File: config.mk
export PLATFORM = asap7
export DESIGN_NAME = wb_arbiter
export DESIGN_NICKNAME = d
export VERILOG_FILES = /design/src/rtl/wb_arbiter.sv
export SDC_FILE = /design/constraint.sdc
export NUM_CORES = 1
export LEC_CHECK = 0
export BUFFER_PORTS_ARGS = -buffer_cell BUFx2_ASAP7_75t_R
export CAP_MARGIN = 10
export CORE_ASPECT_RATIO = 1.2
export CORE_MARGIN = 1.2
export CORE_UTILIZATION = 30
export CORNER = BC
export DETAILED_ROUTE_END_ITERATION = 10
export GPL_ROUTABILITY_DRIVEN = 0
export HOLD_SLACK_MARGIN = 12.0
export PLACE_DENSITY = 0.81
export RECOVER_POWER = 25
export SYNTH_ARGS = -nofsm -noshare
export SYNTH_HDL_FRONTEND = slang
export SYNTH_SLANG_ARGS = --single-unit
export TNS_END_PERCENT = 30
File: constraint.sdc
# times in ps, capacitances in fF
create_clock -name CLK_I -period 175 [get_ports CLK_I]
set_clock_uncertainty 20 [all_clocks]
set_input_delay 8.75 -clock CLK_I [delete_from_list [all_inputs] [get_ports CLK_I]]
set_output_delay 8.75 -clock CLK_I [all_outputs]
set_load 10 [all_outputs]
File: src/rtl/wb_arbiter.sv
// wb_arbiter: two-master Wishbone arbiter onto one shared slave bus.
// A master keeps the bus for as long as it holds CYC; there is no preemption.
// When both masters ask from IDLE, the one that was not the last owner wins.
// A watchdog ends a stalled strobe with ERR to the owner and a TMO_O pulse.
//
// Ports:
//   CLK_I, RST_I          clock, asynchronous active-low reset
//   Mn_*_I  (n = 0,1)     master request: ADR, DAT, WE, SEL, STB, CYC
//   Mn_DAT_O              read data (S_DAT_I broadcast to both masters)
//   Mn_ACK_O, Mn_ERR_O    termination, routed only to the current owner
//   S_*_O                 shared slave bus (all zero when idle)
//   S_DAT_I, S_ACK_I, S_ERR_I  slave response
//   GNT_O                 one-hot grant decoded from the state register (00 = idle)
//   TMO_O                 one-cycle pulse when the watchdog expires
module wb_arbiter #(
  parameter int unsigned AW      = 16,
  parameter int unsigned DW      = 8,
  parameter int unsigned SW      = 1,
  parameter int unsigned TIMEOUT = 255
) (
  input  logic          CLK_I,
  input  logic          RST_I,
  input  logic [AW-1:0] M0_ADR_I,
  input  logic [DW-1:0] M0_DAT_I,
  input  logic          M0_WE_I,
  input  logic [SW-1:0] M0_SEL_I,
  input  logic          M0_STB_I,
  input  logic          M0_CYC_I,
  output logic [DW-1:0] M0_DAT_O,
  output logic          M0_ACK_O,
  output logic          M0_ERR_O,
  input  logic [AW-1:0] M1_ADR_I,
  input  logic [DW-1:0] M1_DAT_I,
  input  logic          M1_WE_I,
  input  logic [SW-1:0] M1_SEL_I,
  input  logic          M1_STB_I,
  input  logic          M1_CYC_I,
  output logic [DW-1:0] M1_DAT_O,
  output logic          M1_ACK_O,
  output logic          M1_ERR_O,
  output logic [AW-1:0] S_ADR_O,
  output logic [DW-1:0] S_DAT_O,
  output logic          S_WE_O,
  output logic [SW-1:0] S_SEL_O,
  output logic          S_STB_O,
  output logic          S_CYC_O,
  input  logic [DW-1:0] S_DAT_I,
  input  logic          S_ACK_I,
  input  logic          S_ERR_I,
  output logic [1:0]    GNT_O,
  output logic          TMO_O
);

  // At least 8 bits, and always wide enough to hold TIMEOUT.
  localparam int unsigned TW = $clog2(TIMEOUT + 1);
  localparam int unsigned CW = (TW > 8) ? TW : 8;

  typedef enum logic [1:0] {StIdle, StOwn0, StOwn1} state_e;

  state_e        state_q, state_d;
  logic          last_q, last_d;
  logic [CW-1:0] wdog_q, wdog_d;

  logic own0, own1, term, expire;

  assign own0 = (state_q == StOwn0);
  assign own1 = (state_q == StOwn1);
  assign term = S_ACK_I | S_ERR_I;

  // A real ACK/ERR in the expiry cycle takes precedence over the watchdog.
  assign expire = (TIMEOUT != 0) && S_STB_O && !term && (wdog_q == CW'(TIMEOUT));

  // Slave bus mux
  always_comb begin
    S_ADR_O = '0;
    S_DAT_O = '0;
    S_WE_O  = 1'b0;
    S_SEL_O = '0;
    S_STB_O = 1'b0;
    S_CYC_O = 1'b0;
    unique case (state_q)
      StOwn0: begin
        S_ADR_O = M0_ADR_I;
        S_DAT_O = M0_DAT_I;
        S_WE_O  = M0_WE_I;
        S_SEL_O = M0_SEL_I;
        S_STB_O = M0_STB_I;
        S_CYC_O = M0_CYC_I;
      end
      StOwn1: begin
        S_ADR_O = M1_ADR_I;
        S_DAT_O = M1_DAT_I;
        S_WE_O  = M1_WE_I;
        S_SEL_O = M1_SEL_I;
        S_STB_O = M1_STB_I;
        S_CYC_O = M1_CYC_I;
      end
      default: ;
    endcase
  end

  assign M0_DAT_O = S_DAT_I;
  assign M1_DAT_O = S_DAT_I;
  assign M0_ACK_O = S_ACK_I & ~S_ERR_I & M0_STB_I & own0;
  assign M1_ACK_O = S_ACK_I & ~S_ERR_I & M1_STB_I & own1;
  assign M0_ERR_O = (S_ERR_I | expire) & M0_STB_I & own0;
  assign M1_ERR_O = (S_ERR_I | expire) & M1_STB_I & own1;
  assign GNT_O    = {own1, own0};
  assign TMO_O    = expire;

  // Next-state logic
  always_comb begin
    state_d = state_q;
    last_d  = last_q;
    unique case (state_q)
      StIdle: begin
        if (M0_CYC_I && M1_CYC_I) begin
          state_d = last_q ? StOwn0 : StOwn1;
        end else if (M0_CYC_I) begin
          state_d = StOwn0;
        end else if (M1_CYC_I) begin
          state_d = StOwn1;
        end
      end
      StOwn0: begin
        if (!M0_CYC_I) begin
          state_d = M1_CYC_I ? StOwn1 : StIdle;
          last_d  = 1'b0;
        end
      end
      StOwn1: begin
        if (!M1_CYC_I) begin
          state_d = M0_CYC_I ? StOwn0 : StIdle;
          last_d  = 1'b1;
        end
      end
      default: state_d = StIdle;
    endcase
  end

  // Watchdog: counts stalled strobe cycles; held at zero when disabled.
  always_comb begin
    wdog_d = wdog_q + 1'b1;
    if ((TIMEOUT == 0) || (state_d != state_q) || !S_STB_O || term || expire) begin
      wdog_d = '0;
    end
  end

  always_ff @(posedge CLK_I or negedge RST_I) begin
    if (!RST_I) begin
      state_q <= StIdle;
      last_q  <= 1'b1;
      wdog_q  <= '0;
    end else begin
      state_q <= state_d;
      last_q  <= last_d;
      wdog_q  <= wdog_d;
    end
  end

endmodule

==> reports/summary.txt, run 1 <==
RSZ-0062 raised after global routing -> true
Num rows -> 27
Setup violators final -> 43
Cells after Synth -> 115
Reg2reg path depth -> 5
R2r startpoint -> wdog_q[3]
GRT Overall Usage -> 7.588%
Top_reg_cell synth -> DFFASRHQNx1
Seq pwr share -> 10.4%
Crit end category -> primary output
Worst Hold End -> wdog_q[5]
Clock H-tree levels -> 1
Final #Nets -> 313
Final Slew Violations -> 0
DRC viols -> 0
#FFs+latches synth -> 11
FF/Latch Area -> 4.170 sq um
M4 routed wirelength -> 54 microns
Crit-path max FO -> 27
Internal power -> 0.0003539 W
Maxcap violations -> 0
Clk pin slew, worst setup/hold paths -> 18 ps
Area Overhead vs Synth -> 97.91%
Filler instances -> 224
Post-synth ARST share -> 100.0%
Clock sink count -> 11
Post-Syn Area -> 14.64 sq um
M3 WL -> 276 microns
Layout Cells excl Fill -> 298
Die ar. -> 88.21 sq um
Sequential cell area fraction in the yosys report -> 28.49%
Io pins -> 119
Core area -> 46.06 sq um
Ys Warns -> 1
Fin crit share -> 115.8%
Min-Delay Startpoint -> S_ERR_I
Net switching power -> 0.0003366 W
Buffers on Ports -> 94
Max IR drop VDD -> 3649 uV
Failing checks -> setup timing
Clock buffer depth -> 2
Total gr overflow -> 0
F_max -> 4933 MHz
Root Buffer Master -> BUFx2
Clock latency on the worst-skew pair -> 31 ps
Commonest non-fill, non-tap cell in the layout -> BUFx2
Pin count of the biggest net entering global routing -> 28
Die H -> 10.05 microns
First-pass iteration count of the detailed router -> 2
HPWL Detailed -> 395.6 microns
FF-to-FF setup slack -> -22 ps
Multi-input gate area -> 8.835 sq um
M2 wire length -> 155 microns
Detail Route Antenna Nets -> 0
Reg-to-reg endpoint -> wdog_q[7]
Routed WL -> 568 microns
Leak -> 18.82 nW
DP Worst Slack -> -14.21 ps
Mean Syn Cell Area -> 0.1273 sq um
Via density -> 5.997
Critical Path Source Type -> register
Least-Margin Pin Slew -> 67.36 ps
WS Path Type -> register to primary output
WP data arrival -> 174 ps
Tmin final -> 202.7 ps
Slew HR -> 78.95%
Final Power -> 0.0006905 W
WHS -> 13.30 ps
Power density cells -> 23,830 nW/um^2
Die Wd -> 8.776 microns
Final Util -> 62.90%
Worst Path Required -> 146 ps
Share of cells above drive strength 1 -> 76.23%
Final hold viol count -> 0
Worst setup margin -> -27.70 ps
CTS tree -> built
First-pass GRT wire length -> 848 microns
Total CTS buffers -> 3
Outcome -> finished with violations
HP Class -> input pin to register
Initial Util -> 31.78%
Post-DR wirelength/cell -> 1.906 microns
Vias in the first global route -> 1,757
Clock share of power -> 13.9%
Placed Cells -> 267
Cell depth of the worst hold path -> 5
Unique masters post-synth -> 28
Diode count -> 0
Leading cell types in the layout, fill and taps excluded -> BUFx2 (84), BUFx6f (38), AO22x2 (19), BUFx3 (17)
Via Count -> 1,787
Comb power frac -> 75.7%
Number of DRC markers in iteration 0 -> 18
Switching portion of total power -> 48.75%
critical path, cell delays in order, from the launching register on:
cell	delay [ps]
DFFASRHQNx1	49
BUFx3	21
AND2x6	22
AO22x2	27
BUFx6f	16
sequential cells by signal, summed over array words and instances, names as in the netlist:
register and flops:
state_q 2, wdog_q 8, last_q 1
cell usage after synthesis, types with 2 or more instances:
master	number	share of area, %
OA21x2	3	2.1
INVx2	2	0.80
AND2x2	6	3.6
DFFASRHQNx1	11	28
AND3x2	2	1.4
BUFx2	22	11
AND4x1	3	2.1
XOR2x2	4	4.4
OR4x1	2	1.4
INVx1	4	1.2
AO21x1	5	3.0
AND3x1	8	4.8
AO22x1	26	23
NOR2x1	2	1.2
NAND2x1	2	1.2
layer usage:
metal / up-vias / track usage [%] / share of wire (%)
M1: 653 / - / -
M2: 881 / 11.93 / 27
M3: 161 / 16.21 / 49
M4: 92 / 3.160 / 9.5
M5: 0 / 5.894 / 14
M6: 0 / 0 / 0
M7: - / 0 / 0
how the worst max path moves through the flow:
stage                     depth (start not counted)       start  slack (ps)    endpoint
after floorplan                                   4   wdog_q[0]         -21   wdog_q[7]
after global placement                            4  state_q[0]         -14  S_ADR_O[2]
after detailed placement                          4  state_q[0]         -14  S_ADR_O[3]
after CTS                                         5  state_q[1]         -24  S_ADR_O[2]
after global routing                              5  state_q[1]         -32  S_ADR_O[2]
final                                             4  state_q[0]         -28  S_ADR_O[2]
logic make-up after synthesis:
kind of cell,synth area share (%)
xor gates and xnor gates,4.382
and+or+nand+nor,20.12
other,0.2988
buffers and inverters,14.34
AOI/OAI and AO/OA,32.37
DFF,28.49
final cells by class:
| type | count | share of cell area [%] |
|---|---|---|
| Tie cell | 11 | 1.661 |
| Multi-Input combinational cell | 74 | 30.50 |
| Timing Repair Buffer | 138 | 45.45 |
| Tap cell | 54 | 5.435 |
| Inverter | 6 | 1.007 |
| Clock buffer | 4 | 1.560 |
| Sequential cell | 11 | 14.39 |
through the flow:
stage	instance area [sq um]	TNS, ps
global placement	23.71	-365.1
floorplan	15.57	-176.4
CTS	28.80	-898.8
finish	28.97	-971.6
global route	28.97	-1138
detailed placement	23.71	-393.9
what timing repair did:
item,in CTS,in global routing
hold buffers,21,0
pin swaps,11,7
hold endpoints to repair,38,0
setup buffers,4,0
cloned,2,0
resized for setup,106,5
endpoints found under the setup margin,41,43
power by group through the flow:
stage	Clock (W)	Combinational (W)	Sequential (W)
6_report	0.0000960	0.000522	0.0000721
5_1_grt	0.000100	0.000534	0.0000721
4_1_cts	0.0000959	0.000516	0.0000720
3_5_place_dp	0	0.000387	0.0000736
3_3_place_gp	0	0.000387	0.0000736
2_1_floorplan	0	0.000321	0.0000764
No activity file was read; power rests on OpenSTA's default activity.
==> run 2: changes to the inputs <==
--- a/config.mk
+++ b/config.mk
@@ -5,6 +5,7 @@
 export SDC_FILE = /design/constraint.sdc
 export NUM_CORES = 1
 export LEC_CHECK = 0
+export ABC_AREA = 1
 export BUFFER_PORTS_ARGS = -buffer_cell BUFx2_ASAP7_75t_R
 export CAP_MARGIN = 10
 export CORE_ASPECT_RATIO = 1.2
@@ -14,8 +15,9 @@
 export DETAILED_ROUTE_END_ITERATION = 10
 export GPL_ROUTABILITY_DRIVEN = 0
 export HOLD_SLACK_MARGIN = 12.0
-export PLACE_DENSITY = 0.81
+export PLACE_DENSITY = 0.76
 export RECOVER_POWER = 25
+export REMOVE_ABC_BUFFERS = 1
 export SYNTH_ARGS = -nofsm -noshare
 export SYNTH_HDL_FRONTEND = slang
 export SYNTH_SLANG_ARGS = --single-unit
==> run 2 against run 1 <==
The run still ends with setup timing unresolved; utilization fell by 10 points; worst hold slack worse by 0.40 ps; non-clock buffer count down 3; cell count grew 8.1%; sequential cell count stayed put; clock power is 34% lower; sequential power is 38% higher; total power rose by 110%; count of clock-buffer cells in the layout stayed put; first-iteration DRC count up 61%; critical endpoint is now M1_ERR_O; highest routed layer is now M6.
==> reports/summary.txt, run 2 <==
Top Registers -> wdog_q (8), state_q (2), last_q (1)
Core area -> 58.76 sq um (+28%)
Diode count -> 0 (unchanged)
Slew HR -> 78.42% (-0.53 points)
Synth area leader -> DFFASRHQNx1
Root Buffer Master -> BUFx2
Post-synth top area share -> 22.88% (-5.6 points)
Final #Nets -> 329 (+5.1%)
Max IR drop VDD -> 8903 uV (+140%)
HPWL Detailed -> 425.9 microns (+7.7%)
Maxcap violations -> 0 (unchanged)
Largest stage delay, worst path -> 54 ps (+4 ps)
Post-DP Area -> 27.03 sq um (+14%)
Setup violators final -> 44 (+2.3%)
Max reg flops -> 8 (unchanged)
GRT Overall Usage -> 6.088% (-1.5 points)
Crit end category -> primary output
Total gr overflow -> 0 (unchanged)
Final Util -> 52.41% (-10 points)
Sequential cell area fraction in the yosys report -> 22.88% (-5.6 points)
CTS tree -> built
Die Wd -> 9.515 microns (+8.4%)
Num rows -> 31 (+15%)
Vias in the first global route -> 1,738 (-1.1%)
Most flops, register -> wdog_q
Die H -> 10.94 microns (+8.8%)
Die ar. -> 104.1 sq um (+18%)
WS Path Type -> register to primary output
Share of cells above drive strength 1 -> 64.62% (-12 points)
Worst Path Required -> 146 ps (about the same)
Clk pin slew, worst setup/hold paths -> 16 ps (-3 ps)
Clock H-tree levels -> 1 (unchanged)
#FFs+latches synth -> 11 (unchanged)
Commonest non-fill, non-tap cell in the layout -> BUFx2
WP data arrival -> 186 ps (+12 ps)
First-pass iteration count of the detailed router -> 4 (+2)
Routed WL -> 542 microns (-4.6%)
DRC viols -> 0 (unchanged)
First-pass GRT wire length -> 833 microns (-1.8%)
Post-DR wirelength/cell -> 1.683 microns (-12%)
Clock sink count -> 11 (unchanged)
Ys Warns -> 1 (unchanged)
Via density -> 5.497 (-8.3%)
F_max -> 4651 MHz (-5.7%)
Outcome -> finished with violations
Synth area leaders -> DFFASRHQNx1 (23%), AO22x1 (19%), BUFx2 (8.8%)
Worst setup margin -> -40.01 ps (-12.31 ps)
Tmin final -> 215.0 ps (+12.31 ps)
Via Count -> 1,770 (-0.95%)
Buffers on Ports -> 94 (unchanged)
Mean Syn Cell Area -> 0.1311 sq um (+3.0%)
Count leader, synth -> AO22x1
Top_reg_cell synth -> DFFASRHQNx1
Least-Margin Pin Slew -> 69.06 ps (+1.694 ps)
Power density cells -> 47,470 nW/um^2 (+99%)
Clock latency on the worst-skew pair -> 30 ps (about the same)
Number of DRC markers in iteration 0 -> 29 (+11)
Final instance area -> 30.79 sq um (+6.3%)
Final Slew Violations -> 0 (unchanged)
Crit-path max FO -> 3 (-89%)
Crit-path leading delay family -> flip-flops
Max stage delay cell, worst path -> DFFASRHQNx1
Total CTS buffers -> 3 (unchanged)
Post-synth ARST share -> 100.0% (unchanged)
Initial Util -> 31.02% (-0.76 points)
Cells after Synth -> 139 (+21%)
Leak -> 18.24 nW (-3.1%)
HP Class -> input pin to register
Buf+Inv Stages, Crit Path -> 3 (+1)
Failing checks -> setup timing
Detail Route Antenna Nets -> 0 (unchanged)
Post-Syn Area -> 18.23 sq um (+25%)
Area Overhead vs Synth -> 68.96%
Cell mode on critical path -> AOI21x1
RSZ-0062 raised after global routing -> true
Leading cell types in the layout, fill and taps excluded -> BUFx2 (81), BUFx4f (26), BUFx3 (19), AO22x1 (18), BUFx6f (13)
Pin count of the biggest net entering global routing -> 31 (+11%)
Io pins -> 119 (unchanged)
Clock buffer depth -> 2 (unchanged)
CP Cell Sequence -> INVx5 -> AND2x4 -> NAND2x2 -> AOI21x1 -> INVx1 -> OR2x2 -> AOI21x1 -> BUFx6f
Final hold viol count -> 0 (unchanged)
Unique masters post-synth -> 28 (unchanged)
Synth cell count leaders -> AO22x1 (26), BUFx2 (22), DFFASRHQNx1 (11)
Fin crit share -> 122.9% (+7.0 points)
Critical Path Source Type -> register
[run 2: cell types whose count changed after synthesis, sizes merged, moves of 4 or more]
| cell | delta |
|---|---|
| NOR3 | +10 |
| AND3 | -9 |
| NOR2 | +9 |
| NAND2 | +7 |
| INV | +5 |
| AO21 | -4 |
| BUF | +4 |
[run 2: area by class of cell]
cell class	count	area [sq um]
Tie cell	11	0.4811
Tap cell	62	1.808
Clock buffer	4	0.2916
Sequential cell	11	4.170
Inverter	11	0.5540
Fill cell	301	27.96
Multi-Input combinational cell	88	11.28
Timing Repair Buffer	135	12.20
[run 2: worst paths after layout]
kind                       slack [ps]    endpoint       start  cells past startpoint
min reg2reg                        24      last_q      last_q                      1
min                                13  state_q[1]    M1_CYC_I                      5
max                               -40    M1_ERR_O  state_q[0]                      8
max in group asynchronous          96      last_q       RST_I                      6
max reg2reg                       -35   wdog_q[6]  state_q[1]                      8
min in group asynchronous          15  state_q[0]       RST_I                      6
[run 2: kinds of logic (layout without fill, tap and decap cells)]
family	Yosys count	after routing	synth area share [%]
compound gates	37	37	26.16
xor+xnor	7	7	6.240
buf+inv	39	150	15.92
flops	11	11	22.88
other cells	1	11	0.2400
simple gates	44	44	28.56
[run 2: repair_timing]
| item | 4_1_cts | 5_1_grt |
|---|---|---|
| setup endpoints to repair | 43 | 44 |
| resized for setup | 81 | 8 |
| hold buffers | 18 | 0 |
| hold endpoints to repair | 36 | 0 |
| setup buffers | 0 | 2 |
| pin swaps | 5 | 9 |
[run 2: stage by stage]
stage          hold WS [ps]  setup WS, ps   power, W  std cells  TNS [ps]
6_report              12.90        -40.01   0.001462        322     -1310
5_1_grt               15.06        -46.06   0.001500        322     -1558
4_1_cts               12.83        -40.00   0.001438        320     -1217
3_5_place_dp         -6.499        -22.04   0.001206        298    -207.6
3_3_place_gp         -6.595        -19.68   0.001203        298    -186.6
2_1_floorplan        -37.04        -82.41  0.0008910        121     -2065
[run 2: tightest hold or removal path, stage by stage]
cell and delay, ps:
BUFx2 10, BUFx2 20, AOI21x1 10, NOR2x1 9
OR2x2 16
[run 2: per-layer routing]
layer	global-route usage, %	routed length [microns]	vias up
M7	0	0	-
M6	0	1	0
M5	2.616	39	6
M4	2.466	67	62
M3	10.84	229	141
M2	14.06	204	872
M1	-	-	689
[run 2: power breakdown]
part / total [W] / switching [W] / internal, W
sequential: 0.0000995 / 0.0000192 / 0.0000803
combinational: 0.00130 / 0.000801 / 0.000498
clock: 0.0000635 / 0.0000331 / 0.0000303
